Note: the PDK is modified. The flow below ran on IHP SG13G2 with a modified .lib file, in which the cells' delays, pin capacitances and power were randomly rescaled. The results are therefore not those of the original IHP SG13G2. The other PDK files (.lef, .gds, wire RC) are unchanged.

### src/rtl/rot_display_pkg.sv
// Shared geometry constants and the column driver state encoding for the rotational display.
package rot_display_pkg;
    localparam int ROTATIONAL_RES = 1024;
    localparam int DISPLAY_RADIUS = 32;
    localparam int DISPLAY_HEIGHT = 64;
    localparam int TW = $clog2(ROTATIONAL_RES);
    localparam int RW = $clog2(DISPLAY_RADIUS);

    typedef enum logic [2:0] {
        IDLE,
        REQ,
        WAIT_RD,
        SHIFT,
        LATCH
    } driver_state_t;
endpackage

### src/rtl/shift_out_pair.sv
// Serialises two columns MSB-first onto a shared divided shift clock; data moves on the falling edge.
module shift_out_pair #(
    parameter int H  = 64,
    parameter int CD = 2
) (
    input  logic                clk_in,
    input  logic                rst_in,
    input  logic                load,
    input  logic                start,
    input  logic [1:0][H-1:0]   cols,
    output logic [1:0]          ser_data,
    output logic                ser_clk,
    output logic                done
);
    localparam int DW = (CD > 1) ? $clog2(CD) : 1;
    localparam int BW = $clog2(H);

    logic [1:0][H-1:0] sr;
    logic [DW-1:0]     div;
    logic [BW-1:0]     bits;
    logic              active;
    logic              phase;
    logic              last_div;

    assign last_div = (div == DW'(CD - 1));
    assign done     = active && phase && last_div && (bits == BW'(H - 1));
    assign ser_data = {sr[1][H-1], sr[0][H-1]};

    always_ff @(posedge clk_in or posedge rst_in) begin
        if (rst_in) begin
            sr      <= '0;
            div     <= '0;
            bits    <= '0;
            active  <= 1'b0;
            phase   <= 1'b0;
            ser_clk <= 1'b0;
        end else begin
            if (load) sr <= cols;
            if (start) begin
                active  <= 1'b1;
                phase   <= 1'b0;
                div     <= '0;
                bits    <= '0;
                ser_clk <= 1'b0;
            end else if (active) begin
                if (last_div) begin
                    div <= '0;
                    if (!phase) begin
                        ser_clk <= 1'b1;
                        phase   <= 1'b1;
                    end else begin
                        // falling edge: advance to the next bit
                        ser_clk <= 1'b0;
                        phase   <= 1'b0;
                        sr[0]   <= {sr[0][H-2:0], 1'b0};
                        sr[1]   <= {sr[1][H-2:0], 1'b0};
                        bits    <= bits + BW'(1);
                        if (bits == BW'(H - 1)) active <= 1'b0;
                    end
                end else begin
                    div <= div + DW'(1);
                end
            end
        end
    end
endmodule

### src/rtl/column_shift_driver.sv
// Reads the opposing column pair for each angular slot and shifts it out to the two blade chains.
module column_shift_driver
    import rot_display_pkg::*;
#(
    parameter int READ_LATENCY = 2,
    parameter int CLK_DIV      = 2
) (
    input  logic                             clk_in,
    input  logic                             rst_in,
    input  logic                             theta_tick,
    input  logic [TW-1:0]                    theta_in,
    input  logic                             buf_busy,
    input  logic [1:0][DISPLAY_HEIGHT-1:0]   columns_in,
    input  logic [1:0][RW-1:0]               radii_in,
    output logic [TW-1:0]                    theta_read,
    output logic [1:0]                       ser_data,
    output logic                             ser_clk,
    output logic                             ser_latch,
    output logic                             ser_oe_n,
    output logic [1:0][RW-1:0]               radii_out,
    output logic                             overrun
);
    localparam int CW = $clog2(READ_LATENCY + 2);

    driver_state_t      state;
    logic [TW-1:0]      pend_theta;
    logic               pend_vld;
    logic [CW-1:0]      rd_cnt;
    logic [1:0][RW-1:0] radii_sh;
    logic               capture;
    logic               shift_done;

    // read data is trusted only after READ_LATENCY+1 consecutive non-busy cycles
    assign capture = ((state == REQ) || (state == WAIT_RD)) && !buf_busy &&
                     (rd_cnt == CW'(READ_LATENCY));

    shift_out_pair #(
        .H  (DISPLAY_HEIGHT),
        .CD (CLK_DIV)
    ) u_shift (
        .clk_in   (clk_in),
        .rst_in   (rst_in),
        .load     (capture),
        .start    (capture),
        .cols     (columns_in),
        .ser_data (ser_data),
        .ser_clk  (ser_clk),
        .done     (shift_done)
    );

    always_ff @(posedge clk_in or posedge rst_in) begin
        if (rst_in) begin
            state      <= IDLE;
            theta_read <= '0;
            pend_theta <= '0;
            pend_vld   <= 1'b0;
            rd_cnt     <= '0;
            radii_sh   <= '0;
            radii_out  <= '0;
            ser_latch  <= 1'b0;
            ser_oe_n   <= 1'b1;
            overrun    <= 1'b0;
        end else begin
            ser_latch <= 1'b0;
            if (theta_tick && state != IDLE) begin
                if (pend_vld) overrun <= 1'b1;
                pend_theta <= theta_in;
                pend_vld   <= 1'b1;
            end
            case (state)
                IDLE: begin
                    if (theta_tick) begin
                        theta_read <= theta_in;
                        rd_cnt     <= '0;
                        state      <= REQ;
                    end
                end
                REQ, WAIT_RD: begin
                    if (buf_busy) begin
                        rd_cnt <= '0;
                        state  <= WAIT_RD;
                    end else if (capture) begin
                        radii_sh <= radii_in;
                        state    <= SHIFT;
                    end else begin
                        rd_cnt <= rd_cnt + CW'(1);
                        state  <= WAIT_RD;
                    end
                end
                SHIFT: begin
                    if (shift_done) begin
                        ser_latch <= 1'b1;
                        radii_out <= radii_sh;
                        ser_oe_n  <= 1'b0;
                        state     <= LATCH;
                    end
                end
                LATCH: begin
                    // a tick landing on this cycle is taken directly instead of parking it
                    if (theta_tick || pend_vld) begin
                        theta_read <= theta_tick ? theta_in : pend_theta;
                        pend_vld   <= 1'b0;
                        rd_cnt     <= '0;
                        state      <= REQ;
                    end else begin
                        state <= IDLE;
                    end
                end
                default: state <= IDLE;
            endcase
        end
    end
endmodule

### config.mk
export PLATFORM = ihp-sg13g2
export DESIGN_NAME = column_shift_driver
export DESIGN_NICKNAME = d
export VERILOG_FILES = /design/src/rtl/rot_display_pkg.sv /design/src/rtl/shift_out_pair.sv /design/src/rtl/column_shift_driver.sv
export SDC_FILE = /design/constraint.sdc
export NUM_CORES = 1
export LEC_CHECK = 0
export BUFFER_PORTS_ARGS = -buffer_cell sg13g2_buf_4
export CAP_MARGIN = 0
export CORE_ASPECT_RATIO = 1.5
export CORE_MARGIN = 22
export CORE_UTILIZATION = 56
export DETAILED_ROUTE_END_ITERATION = 7
export LIB_FILES = /design/modified/sg13g2_stdcell_typ_1p20V_25C.lib
export PLACE_DENSITY = 0.88
export SLEW_MARGIN = 20
export SYNTH_ARGS = -nofsm -noshare
export SYNTH_HDL_FRONTEND = slang
export SYNTH_SLANG_ARGS = --single-unit
### constraint.sdc
create_clock -name clk_in -period 3.93 [get_ports clk_in]
set_input_delay 0 -clock clk_in [delete_from_list [all_inputs] [get_ports clk_in]]
set_output_delay 0 -clock clk_in [all_outputs]
set_load 0.01 [all_outputs]
### ihp-sg13g2_excerpts/config.mk
# Some lines of ihp-sg13g2/config.mk
# A value set with ?= is a default, which the design's own settings replace.
export DONT_USE_CELLS += \
sg13g2_lgcp_1 \
sg13g2_sighold \
sg13g2_slgcp_1 \
sg13g2_dfrbp_2
export MIN_ROUTING_LAYER    ?= Metal2
export MAX_ROUTING_LAYER    ?= Metal5
### ihp-sg13g2_excerpts/tech.lef
# Some lines of ihp-sg13g2/lef/sg13g2_tech.lef
LAYER Metal1
  TYPE ROUTING ;
  DIRECTION HORIZONTAL ;
  PITCH 0.42 ;
  WIDTH 0.16 ;
END Metal1
LAYER Metal2
  TYPE ROUTING ;
  DIRECTION VERTICAL ;
  PITCH 0.48 ;
  WIDTH 0.20 ;
END Metal2
LAYER Metal3
  TYPE ROUTING ;
  DIRECTION HORIZONTAL ;
  PITCH 0.42 ;
  WIDTH 0.20 ;
END Metal3
LAYER Metal4
  TYPE ROUTING ;
  DIRECTION VERTICAL ;
  PITCH 0.48 ;
  WIDTH 0.20 ;
END Metal4
LAYER Metal5
  TYPE ROUTING ;
  DIRECTION HORIZONTAL ;
  PITCH 0.42 ;
  WIDTH 0.20 ;
END Metal5
# Some lines of ihp-sg13g2/lef/sg13g2_stdcell.lef
SITE CoreSite
  CLASS CORE ;
  SIZE 0.48 BY 3.78 ;
END CoreSite
### ihp-sg13g2_excerpts/setRC.tcl
# Some lines of ihp-sg13g2/setRC.tcl
# kohm/um and pF/um, for estimates until the routed wires are extracted.
set_layer_rc -layer Metal2 -resistance 2.53519E-03 -capacitance 1.69121E-04
set_layer_rc -layer Metal3 -resistance 1.54329E-03 -capacitance 1.82832E-04
set_layer_rc -layer Metal4 -resistance 6.31424E-04 -capacitance 1.66454E-04
set_layer_rc -layer Metal5 -resistance 6.84051E-04 -capacitance 8.57431E-05
set_wire_rc -signal -resistance 2.07259E-03 -capacitance 1.73072E-04
set_wire_rc -clock -resistance 2.48603E-03 -capacitance 1.44812E-04
### ihp-sg13g2_excerpts/modified/cells.lib
/* modified .lib: these are not the original PDK's values */
/* An excerpt, not the whole library; the values are the modified ones that the flow read. It holds,
   for a selection of cell families, the type with the most instances after synthesis of the first
   run. It also covers part of the worst setup path after layout of the first run. Delay tables are
   given for some arcs of that path, cut to the rows and columns near its slews and loads. Of an
   arc's conditions, only those that set its delay on the path are kept. Further tables are
   examples, with their first few index points only. Other cells, attributes and tables are omitted.
   */
/* /design/modified/sg13g2_stdcell_typ_1p20V_25C.lib (modified) */
library (sg13g2_stdcell_typ_1p20V_25C) {
  delay_model : table_lookup;
  capacitive_load_unit (1,pf);
  leakage_power_unit : "1pW";
  time_unit : "1ns";
  voltage_unit : "1V";
  nom_voltage : 1.2;
  power_lut_template (POWER_7x7ds1) {
    variable_1 : input_transition_time;
    variable_2 : total_output_net_capacitance;
  }
  lu_table_template (TIMING_DELAY_7x7ds1) {
    variable_1 : input_net_transition;
    variable_2 : total_output_net_capacitance;
  }
  power_lut_template (passive_POWER_7x1ds1) {
    variable_1 : input_transition_time;
  }
  cell (sg13g2_a21oi_1) {
    area : 9.072;
    cell_leakage_power : 78.9891;
    pin (Y) {
      direction : "output";
      function : "!((A1*A2)+B1)";
      timing () {
        related_pin : "A1";
        timing_sense : negative_unate;
        timing_type : combinational;
        cell_rise (TIMING_DELAY_7x7ds1) {
          index_1 ("0.0186, 0.0966");
          index_2 ("0.001, 0.0234");
          values ( \
            "0.0356518, 0.135814", \
            "0.0552123, 0.160483" \
          );
        }
      }
      internal_power () {
        related_pin : "B1";
        rise_power (POWER_7x7ds1) {
          index_1 ("0.0186, 0.0966");
          index_2 ("0.001, 0.0234, 0.039");
          values ( \
            "0.00189611, 0.00227442, 0.00223953", \
            "0.00184585, 0.00206401, 0.00210462" \
          );
        }
      }
    }
    pin (A1) {
      direction : "input";
      capacitance : 0.00286322;
    }
    pin (A2) {
      direction : "input";
      capacitance : 0.00289702;
    }
    pin (B1) {
      direction : "input";
      capacitance : 0.00273438;
    }
  }
  cell (sg13g2_and2_1) {
    area : 9.072;
    cell_leakage_power : 70.1811;
    pin (X) {
      direction : "output";
      function : "(A*B)";
      timing () {
        related_pin : "A";
        timing_sense : positive_unate;
        timing_type : combinational;
        cell_rise (TIMING_DELAY_7x7ds1) {
          index_1 ("0.0186, 0.0966, 0.174");
          index_2 ("0.001, 0.0234, 0.039");
          values ( \
            "0.0497231, 0.101311, 0.134089", \
            "0.0738654, 0.126184, 0.158904", \
            "0.0897082, 0.142646, 0.175536" \
          );
        }
      }
      internal_power () {
        related_pin : "B";
        rise_power (POWER_7x7ds1) {
          index_1 ("0.0186, 0.0966");
          index_2 ("0.001, 0.0234");
          values ( \
            "0.0103302, 0.0108622", \
            "0.0100043, 0.0104805" \
          );
        }
      }
    }
    pin (A) {
      direction : "input";
      capacitance : 0.00312735;
    }
    pin (B) {
      direction : "input";
      capacitance : 0.00311943;
    }
  }
  cell (sg13g2_buf_1) {
    area : 7.2576;
    pin (X) {
      direction : "output";
      function : "A";
      timing () {
        related_pin : "A";
        timing_sense : positive_unate;
        timing_type : combinational;
        cell_fall (TIMING_DELAY_7x7ds1) {
          index_1 ("0.0966, 0.174, 0.3294");
          index_2 ("0.001, 0.0234, 0.039, 0.0648");
          values ( \
            "0.0991583, 0.164878, 0.205419, 0.272049", \
            "0.122288, 0.189618, 0.230286, 0.297093", \
            "0.153961, 0.225723, 0.26628, 0.333162" \
          );
        }
      }
    }
    pin (A) {
      direction : "input";
      capacitance : 0.002535;
    }
  }
  cell (sg13g2_buf_2) {
    area : 9.072;
    cell_leakage_power : 96.2189;
    pin (X) {
      direction : "output";
      function : "A";
    }
    pin (A) {
      direction : "input";
      capacitance : 0.00293357;
    }
  }
  cell (sg13g2_dfrbpq_1) {
    area : 48.9888;
    cell_leakage_power : 342.046;
    pin (Q) {
      direction : "output";
      function : "IQ";
      timing () {
        related_pin : "CLK";
        timing_sense : non_unate;
        timing_type : rising_edge;
        cell_rise (TIMING_DELAY_7x7ds1) {
          index_1 ("0.0186, 0.0966");
          index_2 ("0.001, 0.0234");
          values ( \
            "0.167254, 0.237065", \
            "0.207455, 0.277881" \
          );
        }
      }
    }
    pin (CLK) {
      direction : "input";
      capacitance : 0.00326822;
      internal_power () {
        rise_power (passive_POWER_7x1ds1) {
          index_1 ("0.0186, 0.0966");
          values ( \
            "0.0108259, 0.0104473" \
          );
        }
      }
    }
    pin (D) {
      direction : "input";
      capacitance : 0.00167515;
    }
    pin (RESET_B) {
      direction : "input";
      capacitance : 0.00600226;
    }
    ff (IQ,IQN) {
      clear : "RESET_B'";
      clocked_on : "CLK";
      next_state : "D";
    }
  }
  cell (sg13g2_inv_1) {
    area : 5.4432;
    cell_leakage_power : 51.6626;
    pin (Y) {
      direction : "output";
      function : "!(A)";
      timing () {
        related_pin : "A";
        timing_sense : negative_unate;
        timing_type : combinational;
        cell_rise (TIMING_DELAY_7x7ds1) {
          index_1 ("0.0186, 0.0966");
          index_2 ("0.001, 0.0234");
          values ( \
            "0.0183026, 0.0755582", \
            "0.0354517, 0.113367" \
          );
        }
      }
    }
    pin (A) {
      direction : "input";
      capacitance : 0.00321154;
    }
  }
  cell (sg13g2_mux2_1) {
    area : 18.144;
    cell_leakage_power : 184.754;
    pin (X) {
      direction : "output";
      function : "(!S*A0)+(S*A1)";
      timing () {
        related_pin : "A0";
        timing_sense : positive_unate;
        timing_type : combinational;
        cell_rise (TIMING_DELAY_7x7ds1) {
          index_1 ("0.0186, 0.0966, 0.174");
          index_2 ("0.001, 0.0234");
          values ( \
            "0.0489904, 0.092782", \
            "0.0710123, 0.11501", \
            "0.0859981, 0.13055" \
          );
        }
      }
    }
    pin (A0) {
      direction : "input";
      capacitance : 0.00236347;
    }
    pin (A1) {
      direction : "input";
      capacitance : 0.00245192;
    }
    pin (S) {
      direction : "input";
      capacitance : 0.00429276;
    }
  }
  cell (sg13g2_nand2_1) {
    area : 7.2576;
    cell_leakage_power : 40.6228;
    pin (Y) {
      direction : "output";
      function : "!(A*B)";
    }
    pin (A) {
      direction : "input";
      capacitance : 0.00271277;
    }
    pin (B) {
      direction : "input";
      capacitance : 0.00279943;
    }
  }
  cell (sg13g2_nand4_1) {
    area : 10.8864;
    pin (Y) {
      direction : "output";
      function : "!(A*B*C*D)";
      timing () {
        related_pin : "C";
        timing_sense : negative_unate;
        timing_type : combinational;
        cell_fall (TIMING_DELAY_7x7ds1) {
          index_1 ("0.0186, 0.0966");
          index_2 ("0.001, 0.0234, 0.039");
          values ( \
            "0.0530571, 0.172266, 0.254346", \
            "0.0702428, 0.192358, 0.274717" \
          );
        }
      }
    }
    pin (A) {
      direction : "input";
      capacitance : 0.00269877;
    }
    pin (B) {
      direction : "input";
      capacitance : 0.00282972;
    }
    pin (C) {
      direction : "input";
      capacitance : 0.00284733;
    }
    pin (D) {
      direction : "input";
      capacitance : 0.00281938;
    }
  }
  cell (sg13g2_nor2_1) {
    area : 7.2576;
    cell_leakage_power : 54.7295;
    pin (Y) {
      direction : "output";
      function : "!(A+B)";
      timing () {
        related_pin : "A";
        timing_sense : negative_unate;
        timing_type : combinational;
        cell_rise (TIMING_DELAY_7x7ds1) {
          index_1 ("0.0186, 0.0966");
          index_2 ("0.001, 0.0234, 0.039");
          values ( \
            "0.0411089, 0.169459, 0.257442", \
            "0.0642984, 0.199959, 0.288239" \
          );
        }
      }
    }
    pin (A) {
      direction : "input";
      capacitance : 0.00319271;
    }
    pin (B) {
      direction : "input";
      capacitance : 0.00306501;
    }
  }
  cell (sg13g2_o21ai_1) {
    area : 9.072;
    cell_leakage_power : 70.9184;
    pin (Y) {
      direction : "output";
      function : "!((A1+A2)*B1)";
      timing () {
        related_pin : "A2";
        timing_sense : negative_unate;
        timing_type : combinational;
        cell_rise (TIMING_DELAY_7x7ds1) {
          index_1 ("0.0966, 0.174, 0.3294");
          index_2 ("0.001, 0.0234, 0.039");
          values ( \
            "0.0843815, 0.241912, 0.345327", \
            "0.1042, 0.275323, 0.379159", \
            "0.132793, 0.337432, 0.447387" \
          );
        }
      }
    }
    pin (A1) {
      direction : "input";
      capacitance : 0.00424815;
    }
    pin (A2) {
      direction : "input";
      capacitance : 0.00420916;
    }
    pin (B1) {
      direction : "input";
      capacitance : 0.00404413;
    }
  }
  cell (sg13g2_or2_1) {
    area : 9.072;
    cell_leakage_power : 52.8517;
    pin (X) {
      direction : "output";
      function : "(A+B)";
      timing () {
        related_pin : "A";
        timing_sense : positive_unate;
        timing_type : combinational;
        cell_rise (TIMING_DELAY_7x7ds1) {
          index_1 ("0.0186, 0.0966, 0.174");
          index_2 ("0.001, 0.0234");
          values ( \
            "0.0445297, 0.0966494", \
            "0.073889, 0.126422", \
            "0.0928226, 0.146043" \
          );
        }
      }
    }
    pin (A) {
      direction : "input";
      capacitance : 0.002765;
    }
    pin (B) {
      direction : "input";
      capacitance : 0.00257277;
    }
  }
  cell (sg13g2_xnor2_1) {
    area : 14.5152;
    cell_leakage_power : 103.227;
    pin (Y) {
      direction : "output";
      function : "!(A^B)";
    }
    pin (A) {
      direction : "input";
      capacitance : 0.00522826;
    }
    pin (B) {
      direction : "input";
      capacitance : 0.00473213;
    }
  }
  cell (sg13g2_xor2_1) {
    area : 14.5152;
    pin (X) {
      direction : "output";
      function : "(A^B)";
      timing () {
        related_pin : "A";
        timing_sense : positive_unate;
        timing_type : combinational;
        when : "!B";
        cell_rise (TIMING_DELAY_7x7ds1) {
          index_1 ("0.0186, 0.0966");
          index_2 ("0.001, 0.0234");
          values ( \
            "0.0438196, 0.12544", \
            "0.0663082, 0.147516" \
          );
        }
      }
    }
    pin (A) {
      direction : "input";
      capacitance : 0.0053431;
    }
    pin (B) {
      direction : "input";
      capacitance : 0.00477612;
    }
  }
}
(results with the modified .lib)
# Use of the excerpt's cells after synthesis of the first run
# synth_cells_by_type
lib_cell	count	area_um2
a21oi_1	255	2313.4
dfrbpq_1	186	9111.9
nor2_1	140	1016.1
and2_1	126	1143.1
mux2_1	50	907.2
buf_2	33	299.4
buf_1	32	232.2
nand2_1	8	58.1
o21ai_1	7	63.5
inv_1	7	38.1
xnor2_1	5	72.6
xor2_1	5	72.6
or2_1	4	36.3
nand4_1	3	32.7
types not in the excerpt (10)	23	279.4
all cells	884	15676.4

# Cell delays on the worst setup path of the routed design of the first run
# Extracted parasitics: loads include the wires, and delays are computed at the effective capacitance, not at the whole load.
# layout_path_start
path_kind	register to register
launch_clock_arrival_ns	0.4559
# layout_path_arcs
lib_cell	pins	edge_in_out	wire_delay_in_ns	input_slew_ns	load_cap_pF	arc_delay_ns
dfrbpq_1	CLK->Q	rise->rise	0.0000	0.0325	0.0180	0.2273
xor2_1	A->X	rise->rise	0.0002	0.0864	0.0079	0.0882
nand4_1	C->Y	rise->fall	0.0000	0.0566	0.0360	0.2479
buf_1	A->X	fall->fall	0.0009	0.2757	0.0367	0.2476
buf_1	A->X	fall->fall	0.0003	0.1400	0.0371	0.2141
buf_1	A->X	fall->fall	0.0004	0.1399	0.0418	0.2263
buf_1	A->X	fall->fall	0.0004	0.1562	0.0302	0.2013
buf_1	A->X	fall->fall	0.0004	0.1161	0.0274	0.1814
o21ai_1	A2->Y	fall->rise	0.0002	0.1059	0.0090	0.1438
# layout_path_end
arrival_time_ns	2.2368
required_ns	4.2338
slack_ns	1.9969

(results with the modified .lib)
==> results.md, run 1 <==
- Antenna viol nets, final: 0
- Fin crit share: roughly half
- Final Cell Area: between 20000 and 25000 um^2
- Failing checks: max-fanout violations
- Clock share of power: a little over a quarter
- Layout Skew: approximately 11 ps
- Syn nets: 1036
- CTS tree: done
- Top FF cell, synth: dfrbpq_1
- Pins over their fanout limit: 1
- Multi-input gate area: approximately 5900 um^2
- CTS H-tree depth: 5
- Internal Power: between 5 and 6 mW
- Metal2 WL: approximately 23 mm
- Clk slew on worst S/H paths: ~40 ps
- Comb power frac: 22.6%
- Crit-path cells: xor2_1, nand4_1, buf_1, buf_1, buf_1, buf_1, buf_1, o21ai_1
- Flop pwr share: between 50% and 60%
- Most frequent CP cell: buf_1
- Min Tclk post-route: slightly below 2000 ps
- RSZ-0062 raised after global routing: no
- Overall routed net length: 44.4 mm
- Clock Sinks: between 150 and 200
- Fillers: ~800
- Post-synth cell types: 24
- Syn-to-layout area delta: 44.0%
- DIE WIDTH: ~180 um
- # diodes: 0
- WP data required: between 4000 and 5000 ps
- DR pass1 iterations: 5
- Clk root buf: buf_8
- Worst-skew pair later-pin latency: about 460 ps
- Antenna violations before repair: 0
- Metal3 wire len: 16.7 mm
- DR WL Metal4: about 5 mm
- Outcome: finished, violations left
- Share of post-route cells with drive strength above 1: between 10% and 20%
- CP startpoint kind: register
- MaxCap Viol Count: 0
- Worst min path class: in -> async
- Initial Util: between 50% and 60%
- Crit-path leading delay family: buffers and inverters
- Largest net degree at the start of global routing: 17
- Setup CP Type: reg -> reg
- Sw Ratio: about a quarter
- Die H: between 200 and 250 um
- I/O pins: around 180
- Cells after Synth: 884
- Rows: 54
- FF+latch area: 9110 um^2
- DRC Markers: 0
- Synth Warn #: 1
- Final Hold Vio Count: 0
- Final setup viols: 0
- Seq cells post-synth: about 190
- Worst path slowest cell: nand4_1
- Fmax: 517 MHz
- Clock Path Buffers: 3
- Crit path max fanout: 8
- Leakage Power: between 400 and 500 nW
- Nets: around 1500
- # Taps: 0
- Die Footprint: 45000 um^2
- Sequential fraction of the synthesis area: 58.1%
- Post-Synthesis Cell Area: about 16000 um^2
- Worst-margin pin slew: around 370 ps
- Setup TNS: 0 ps
- Buf+Inv Stages, Crit Path: 5
- CP peak stage delay: roughly 250 ps
- Number of DRC markers in iteration 0: 825
- Worst Path Arrival: 2240 ps
- GRT overflow: 0
- Total track usage: 13.3%
- Core area: 27800 um^2
- Post-CTS Setup Inserts: 0
- Via density: around 6.7
- Number of global-route vias before repair: around 9000
- Post-DP Area: around 19000 um^2
- NetSw: about 1.9 mW
- Post-DR wirelength/cell: approximately 33 um
- DP HPWL: approximately 24 mm
- Vias: ~9000
- Syn avg cell area: 17.7 um^2
- Slew Viols, Final: 0
- Power Density: between 300 and 400 nW/um^2
- Slew margin rel.: 85.2%
- Max IR drop VDD: roughly 0.0043 V
- CTS buffer count: between 40 and 50
- First-pass GRT wire length: a little under 70 mm
- Routability congestion estimate: around 0.56
- I/O Buffers: 177
- CP endpoint kind: register
-- logic make-up (layout without fill, tap and decap cells) --
| logic type | Yosys count | in the layout | synth area share, % |
|---|---|---|---|
| xor gates and xnor gates | 10 | 10 | 0.926 |
| and+or+nand+nor | 300 | 300 | 15.9 |
| AOI/OAI and AO/OA | 263 | 263 | 15.2 |
| muxes | 50 | 50 | 5.79 |
| DFF | 186 | 186 | 58.1 |
| buffers and inverters | 75 | 515 | 3.97 |
-- state kept, by name (all words and copies together) (netlist names) --
register          cells
overrun               1
pend_theta           10
pend_vld              1
radii_out            10
radii_sh             10
rd_cnt                2
ser_latch             1
ser_oe_n              1
state                 3
theta_read           10
u_shift.active        1
u_shift.bits          6
u_shift.div           1
u_shift.ser_clk       1
u_shift.ser_data      2
u_shift.sr          126
-- power groups by stage --
stage | Sequential, mW | Clock, mW | Combinational, mW
2_1_floorplan | 3.71 | 0 | 1.03
3_3_place_gp | 3.72 | 0 | 1.35
3_5_place_dp | 3.75 | 0 | 1.42
4_1_cts | 3.74 | 2.05 | 1.55
5_1_grt | 3.82 | 2.15 | 1.86
6_report | 3.78 | 2.08 | 1.71
-- per-stage QoR --
stage	cells	hold WS, ps	power, mW	setup WS (ps)	utilization [%]
after floorplan	884	98.0	4.74	357	-
after global placement	1117	171	5.08	2280	66.7
after detailed placement	1117	173	5.17	2200	66.7
after CTS	1324	49.5	7.34	2170	81.1
after global routing	1324	110	7.83	1870	81.1
final	1324	113	7.57	2000	81.1
-- cells in the final DEF (no fill, tap or decap), types with 4 or more instances in the layout --
master,instances
and2_1,126
o21ai_1,7
nor3_1,4
nand3_1,4
dfrbpq_1,186
buf_1,124
buf_16,16
mux2_1,50
buf_4,177
inv_1,13
nand2b_1,4
or2_1,4
nand2_1,8
dlygate4sd3_1,152
buf_8,33
a21oi_1,255
xor2_1,5
nor2_1,140
xnor2_1,5
-- what timing repair did --
| action | CTS | global route |
|---|---|---|
| endpoints found under the hold margin | 171 | 0 |
| gates resized for setup | 0 | 0 |
| hold buffers | 152 | 0 |
-- synth_stat cells, types with 4 or more instances --
library cell / count / area (um^2)
a21oi_1: 255 / 2310
and2_1: 126 / 1140
buf_1: 32 / 232
buf_2: 33 / 299
dfrbpq_1: 186 / 9110
inv_1: 7 / 38.1
mux2_1: 50 / 907
nand2_1: 8 / 58.1
nand2b_1: 4 / 36.3
nand3_1: 4 / 36.3
nor2_1: 140 / 1020
nor3_1: 4 / 36.3
o21ai_1: 7 / 63.5
or2_1: 4 / 36.3
xnor2_1: 5 / 72.6
xor2_1: 5 / 72.6
-- final cells by class --
class                   count  area share, %
flip-flops and latches    186           40.4
repair buffers            453           26.4
multi-input cells         623           26.3
clock buffers              49           6.66
inverters                   7          0.169
clock inverters             6          0.145
-- path summary, 6_finish.rpt --
path / endpoint / depth (start not counted) / from / slack, ps
max: u_shift.sr[0] / 8 / state[0] / 2000
min: u_shift.sr[126] / 3 / rst_in / 110
max reg2reg: u_shift.sr[0] / 8 / state[0] / 2000
min reg2reg: radii_sh[7] / 1 / radii_sh[7] / 290
max in group asynchronous: u_shift.sr[6] / 7 / rst_in / 2680
min in group clk_in: radii_sh[7] / 3 / radii_in[7] / 160
-- per-layer routing --
layer   up-vias  global-route usage, %  share of wire [%]
Metal4        4                   2.83                 11
Metal1     4009                      -                  -
Metal3      605                   16.8                 38
Metal5        -                      0              0.054
Metal2     4276                   36.6                 51
-- tightest hold or removal path, cell delays in order --
cell and delay [ps]:
buf_4 70, inv_1 80, buf_1 250
No activity file was read; power rests on OpenSTA's default activity.
==> run 2: changes to the inputs <==
CORE_UTILIZATION = 50   (was 56)
PLACE_DENSITY = 0.83   (was 0.88)
clock period = 1.68 ns   (was 3.93 ns; I/O delays follow)
(results with the modified .lib)
==> run 2 against run 1 <==
Compared with the run above: the run still ends with max-fanout violations unresolved; clock power is 130% higher; total power up 130%; critical path type unchanged; utilization shrank 8.0 points; routed wire length fell by 13%; clock skew decreased by 4.4 ps; fmax rose by 32%; hold slack better by 37 ps; first-iteration DRC count shrank 34%; design area increased by 0.81%; critical path depth decreased by 1.
==> results.md, run 2 (synthesized netlist as in run 1, its figures left out) <==
- Fin crit share: 87.1% (was 49.2%)
- Pre-CTS setup slack: 322 ps (was 2200 ps)
- NetSw: 4.09 mW (was 1.90 mW)
- Clk slew on worst S/H paths: 40 ps (about the same)
- Sw Ratio: 23.5% (was 25.1%)
- Flop pwr share: 50.2% (was 50.0%)
- Fillers: 1186 (was 805)
- # Taps: 0 (unchanged)
- Final setup viols: 0 (unchanged)
- Most frequent CP cell: buf_1 (unchanged)
- Routability congestion estimate: 0.545 (was 0.563)
- Outcome: finished, violations left (unchanged)
- Power Density: 765 nW/um^2 (was 335 nW/um^2)
- CTS tree: done (unchanged)
- Worst-margin pin slew: 393 ps (was 371 ps)
- Fmax: 683 MHz (was 517 MHz)
- First-pass GRT wire length: 60.3 mm (was 67.6 mm)
- DIE WIDTH: 189 um (was 181 um)
- CP peak stage delay: 260 ps (was 250 ps)
- Biggest register: u_shift.sr (unchanged)
- Clock Sinks: 186 (unchanged)
- Final Hold Vio Count: 0 (unchanged)
- I/O pins: 178 (unchanged)
- Total power: 17.4 mW (was 7.57 mW)
- Share of post-route cells with drive strength above 1: 18.1% (was 17.2%)
- FF+latch area: 9110 um^2 (unchanged)
- Initial Util: 50.4% (was 56.3%)
- GRT overflow: 0 (unchanged)
- CP startpoint kind: register (unchanged)
- Crit-path cells: nor2_1, nand4_1, buf_1, buf_1, buf_1, nor2_1, a21oi_1 (was xor2_1, nand4_1, buf_1, buf_1, buf_1, buf_1, buf_1, o21ai_1)
- Max IR drop VDD: 0.00770 V (was 0.00428 V)
- Clock Path Buffers: 3 (unchanged)
- Comb power frac: 22.2% (was 22.6%)
- CP endpoint kind: register (unchanged)
- I/O Buffers: 177 (unchanged)
- Failing checks: max-fanout violations (unchanged)
- WP data required: 2000 ps (was 4230 ps)
- Worst min path class: in -> reg (was in -> async)
- Setup CP Type: reg -> reg (unchanged)
- Post-DP Area: 18700 um^2 (was 18600 um^2)
- Pins over their fanout limit: 1 (unchanged)
- Rows: 57 (was 54)
- Post_cts resized: 0 (unchanged)
- Antenna viol nets, final: 0 (unchanged)
- Internal Power: 13.3 mW (was 5.67 mW)
- Slew Viols, Final: 0 (unchanged)
- Die Footprint: 49200 um^2 (was 45000 um^2)
- Worst Path Arrival: 1780 ps (was 2240 ps)
- RSZ-0062 raised after global routing: no (unchanged)
- Via density: 6.14 (was 6.72)
- Post-CTS Setup Inserts: 0 (unchanged)
- Clock share of power: 27.6% (was 27.4%)
- Number of DRC markers in iteration 0: 543 (was 825)
- Clk root buf: buf_8 (unchanged)
- Slew margin rel.: 84.3% (was 85.2%)
- Post-DR wirelength/cell: 28.9 um (was 33.5 um)
- Number of global-route vias before repair: 8353 (was 8805)
- Leakage Power: 538 nW (was 401 nW)
- Worst path slowest cell: dfrbpq_1 (was nand4_1)
- Placed Cells incl. Taps: 1131 (was 1117)
- Total track usage: 10.7% (was 13.3%)
- Largest register FFs: 126 (unchanged)
- Final worst slack: 217 ps (was 2000 ps)
- Setup TNS: 0 ps (unchanged)
- Die H: 261 um (was 249 um)
- Commonest cells after routing, fill and taps aside: a21oi_1, dfrbpq_1, buf_4 (unchanged)
- # diodes: 0 (unchanged)
- Overall routed net length: 38.7 mm (was 44.4 mm)
- Nets: 1488 (was 1472)
- Layout Skew: 6.18 ps (was 10.6 ps)
- Vias: 8222 (was 8894)
- MaxCap Viol Count: 0 (unchanged)
- CTS H-tree depth: 5 (unchanged)
- DRC Markers: 0 (unchanged)
- Commonest non-fill, non-tap cell in the layout: a21oi_1 (unchanged)
- DR pass1 iterations: 4 (was 5)
- Final Cell Area: 22800 um^2 (was 22600 um^2)
- Largest net degree at the start of global routing: 17 (unchanged)
- Antenna violations before repair: 0 (unchanged)
- Syn-to-layout area delta: 45.2% (was 44.0%)
- DP HPWL: 23.7 mm (was 24.5 mm)
- Multi-input gate area: 5940 um^2 (unchanged)
- Core area: 31100 um^2 (was 27800 um^2)
- Final Non-Filler Cells: 1340 (was 1324)
- Post-cts hold buffer count: 154 (was 152)
- CTS buffer count: 49 (unchanged)
- Min Tclk post-route: 1460 ps (was 1930 ps)
- Worst-skew pair later-pin latency: 460 ps (about the same)
- Crit path max fanout: 8 (unchanged)
[run 2: cell types whose count changed in the layout (fill, tap and decap cells not counted), sizes merged]
| cell | previous run | this run |
|---|---|---|
| buf | 350 | 364 |
| dlygate4sd3 | 152 | 154 |
[run 2: cell type report]
class | count | area share [%]
clock inverter | 6 | 0.143
inverter | 7 | 0.191
multi-input combinational | 623 | 26.1
clock buffer | 49 | 6.61
sequential | 186 | 40.0
timing repair buffer | 469 | 26.9
[run 2: final timing paths]
| path | from | to | slack, ps | depth (start not counted) |
|---|---|---|---|---|
| worst max-delay path | state[2] | u_shift.sr[38] | 220 | 7 |
| worst min-delay path | radii_in[3] | radii_sh[3] | 150 | 3 |
| worst max register to register | state[2] | u_shift.sr[38] | 220 | 7 |
| worst min register to register | radii_sh[5] | radii_out[5] | 280 | 1 |
| max in group asynchronous | rst_in | u_shift.sr[38] | 730 | 5 |
| min in group asynchronous | rst_in | u_shift.sr[104] | 380 | 4 |
[run 2: worst max-delay path: cells and delay by family (launching register included)]
family	cells	cell delay (ps)
buf+inv	3	650
flops	1	260
compound gates	1	50
simple gates	3	360
[run 2: power by group through the flow]
stage	Sequential, mW	Clock [mW]	Combinational [mW]
2_1_floorplan	8.61	0	2.41
5_1_grt	8.85	5.04	4.25
4_1_cts	8.71	4.81	3.69
6_report	8.74	4.81	3.86
3_3_place_gp	8.70	0	3.28
3_5_place_dp	8.76	0	3.39
[run 2: stage by stage]
| step | util (%) | hold slack, ps |
|---|---|---|
| after floorplan | - | 98.0 |
| after global placement | 60.1 | 168 |
| after detailed placement | 60.1 | 169 |
| after CTS | 73.1 | 117 |
| after global routing | 73.1 | 125 |
| final | 73.1 | 150 |
[run 2: metal layers]
metal	up-vias	global-route usage [%]	wire (um)
Metal3	287	14.2	15000
Metal4	0	1.09	2180
Metal5	-	0	0
Metal2	3880	29.3	21500
Metal1	4055	-	-
==> run 3: changes to the inputs <==
REMOVE_ABC_BUFFERS = 1   (was default)
(results with the modified .lib)
==> run 3 against run 2 <==
Compared with the run above: the run still ends with max-fanout violations unresolved; global-route usage shrank 0.35 points; clock power shrank 0.8%; sequential share of layout area shrank 0.067 points; total power shrank 0.46%; hold slack lost 16 ps; fmax grew 1.6%; non-clock buffer count grew 3; sequential cell count is the same; critical path depth grew 1; combinational power shrank 1%; critical endpoint is now u_shift.sr[116]; largest cell class unchanged; largest power group unchanged.
==> results.md, run 3 (synthesized netlist as in run 1, its figures left out) <==
- Final Non-Filler Cells: 1343 (was 1340)
- Min Tclk post-route: 1440 ps (was 1460 ps)
- Hold slack: 134 ps (was 150 ps)
- Routability congestion estimate: 0.539 (was 0.545)
- Antenna viol nets, final: 0 (unchanged)
- Worst Path Arrival: 1760 ps (was 1780 ps)
- Crit-path leading delay family: buffers and inverters (unchanged)
- CP endpoint kind: register (unchanged)
- Core area: 31100 um^2 (unchanged)
- WP depth: 8 (was 7)
- R2R Path End: u_shift.sr[116] (was u_shift.sr[38])
- I/O Buffers: 177 (unchanged)
- Syn-to-layout area delta: 45.5% (was 45.2%)
- # Taps: 0 (unchanged)
- Buf+Inv Stages, Crit Path: 4 (was 3)
- Pre-CTS setup slack: 220 ps (was 322 ps)
- Biggest register: u_shift.sr (unchanged)
- Fin crit share: 85.7% (was 87.1%)
- Layout Skew: 11.7 ps (was 6.18 ps)
- Crit-path cells: and3_1, buf_8, buf_2, buf_1, buf_1, and2_1, a21oi_1, a21oi_1 (was nor2_1, nand4_1, buf_1, buf_1, buf_1, nor2_1, a21oi_1)
- Initial Util: 50.4% (unchanged)
- Fmax: 695 MHz (was 683 MHz)
- DR pass1 iterations: 7 (was 4)
- Number of DRC markers in iteration 0: 660 (was 543)
- Worst min path class: in -> async (was in -> reg)
- Reg2reg path depth: 8 (was 7)
- RSZ-0062 raised after global routing: no (unchanged)
- Post-DP Area: 18800 um^2 (was 18700 um^2)
- Placed Cells incl. Taps: 1135 (was 1131)
- Leakage Power: 523 nW (was 538 nW)
- Clock Path Buffers: 3 (unchanged)
- Crit path capture: u_shift.sr[116] (was u_shift.sr[38])
- Clk root buf: buf_8 (unchanged)
- Worst-margin pin slew: 381 ps (was 393 ps)
- Via density: 6.01 (was 6.14)
- Setup CP Type: reg -> reg (unchanged)
- Final worst slack: 240 ps (was 217 ps)
- Final Cell Area: 22800 um^2 (about the same)
- Fillers: 1266 (was 1186)
- Worst-skew pair later-pin latency: 460 ps (about the same)
- Clk slew on worst S/H paths: 40 ps (about the same)
- Outcome: finished, violations left (unchanged)
- Total power: 17.3 mW (was 17.4 mW)
- Post-DR wirelength/cell: 27.9 um (was 28.9 um)
- First-pass GRT wire length: 58.8 mm (was 60.3 mm)
- Crit path max fanout: 8 (unchanged)
- Die H: 261 um (unchanged)
- CP startpoint kind: register (unchanged)
- Clock Sinks: 186 (unchanged)
- DIE WIDTH: 189 um (unchanged)
- Rows: 57 (unchanged)
- # diodes: 0 (unchanged)
- Final Hold Vio Count: 0 (unchanged)
- CP peak stage delay: 260 ps (about the same)
- Flop2flop setup slack: 240 ps (was 220 ps)
- WP data required: 2000 ps (about the same)
- Slew margin rel.: 84.8% (was 84.3%)
- CTS H-tree depth: 5 (unchanged)
- Nets: 1491 (was 1488)
- DP HPWL: 24.1 mm (was 23.7 mm)
- Commonest non-fill, non-tap cell in the layout: a21oi_1 (unchanged)
- Failing checks: max-fanout violations (unchanged)
- Commonest cells after routing, fill and taps aside: a21oi_1, dfrbpq_1, buf_4 (unchanged)
- Share of post-route cells with drive strength above 1: 18.2% (was 18.1%)
- CTS buffer count: 49 (unchanged)
- Total track usage: 10.3% (was 10.7%)
- Max IR drop VDD: 0.00987 V (was 0.00770 V)
- Final setup viols: 0 (unchanged)
- Pins over their fanout limit: 1 (unchanged)
- Largest net degree at the start of global routing: 17 (unchanged)
- Power Density: 760 nW/um^2 (was 765 nW/um^2)
- Post-CTS Setup Inserts: 0 (unchanged)
- Slew Viols, Final: 0 (unchanged)
- Crit path launch: u_shift.active (was state[2])
- Worst path slowest cell: dfrbpq_1 (unchanged)
- Overall routed net length: 37.5 mm (was 38.7 mm)
- Number of global-route vias before repair: 8295 (was 8353)
- Largest register FFs: 126 (unchanged)
- DRC Markers: 0 (unchanged)
- MaxCap Viol Count: 0 (unchanged)
- Antenna violations before repair: 0 (unchanged)
- CTS tree: done (unchanged)
- R2R Path Start: u_shift.active (was state[2])
- Vias: 8073 (was 8222)
- GRT overflow: 0 (unchanged)
- Die Footprint: 49200 um^2 (unchanged)
- I/O pins: 178 (unchanged)
-- run 3: changes by cell type in the layout (fill, tap and decap cells not counted), sizes merged --
cell and change:
dlygate4sd3 -1, buf +4
-- run 3: area by class of cell --
class / instances / area, um^2 / share of cell area, %
repair buffers: 472 / 6170 / 27.1
clock inverters: 6 / 32.7 / 0.143
flip-flops and latches: 186 / 9110 / 40.0
inverters: 7 / 38.1 / 0.167
multi-input cells: 623 / 5940 / 26.1
clock buffers: 49 / 1500 / 6.60
-- run 3: layer usage --
metal   share of wire, %  wire length [um]  vias to the layer above  track usage [%]
Metal1                 -                 -                     4060                -
Metal2                57             21400                     3691             29.3
Metal3                37             13700                      315             13.1
Metal4               6.2              2320                        7            0.942
Metal5             0.061                23                        -                0
-- run 3: what timing repair did --
item	in CTS	in global routing
hold buffers	153	0
hold endpoints to repair	171	0
gates resized for setup	0	0
-- run 3: worst min-delay path by stage --
stage                                to  slack [ps]  depth (start not counted)
after global placement      radii_sh[8]         170                          2
after CTS                   radii_sh[6]         100                          3
after floorplan           pend_theta[0]         100                          1
after detailed placement    radii_sh[3]         170                          2
final                           overrun         130                          3
after global routing            overrun         110                          3
-- run 3: worst min-delay path: stages --
cell	delay, ps
buf_4	60
inv_1	210
buf_8	190
-- run 3: through the flow --
step                utilization [%]  TNS (ps)
floorplan                         -   -857860
finish                         73.2         0
global placement               60.2         0
detailed placement             60.3         0
CTS                            73.2         0
global route                   73.2         0
-- run 3: power by group --
group	internal, mW	switching, mW
logic	1.95	1.87
clock network	3.25	1.52
registers	8.16	0.581
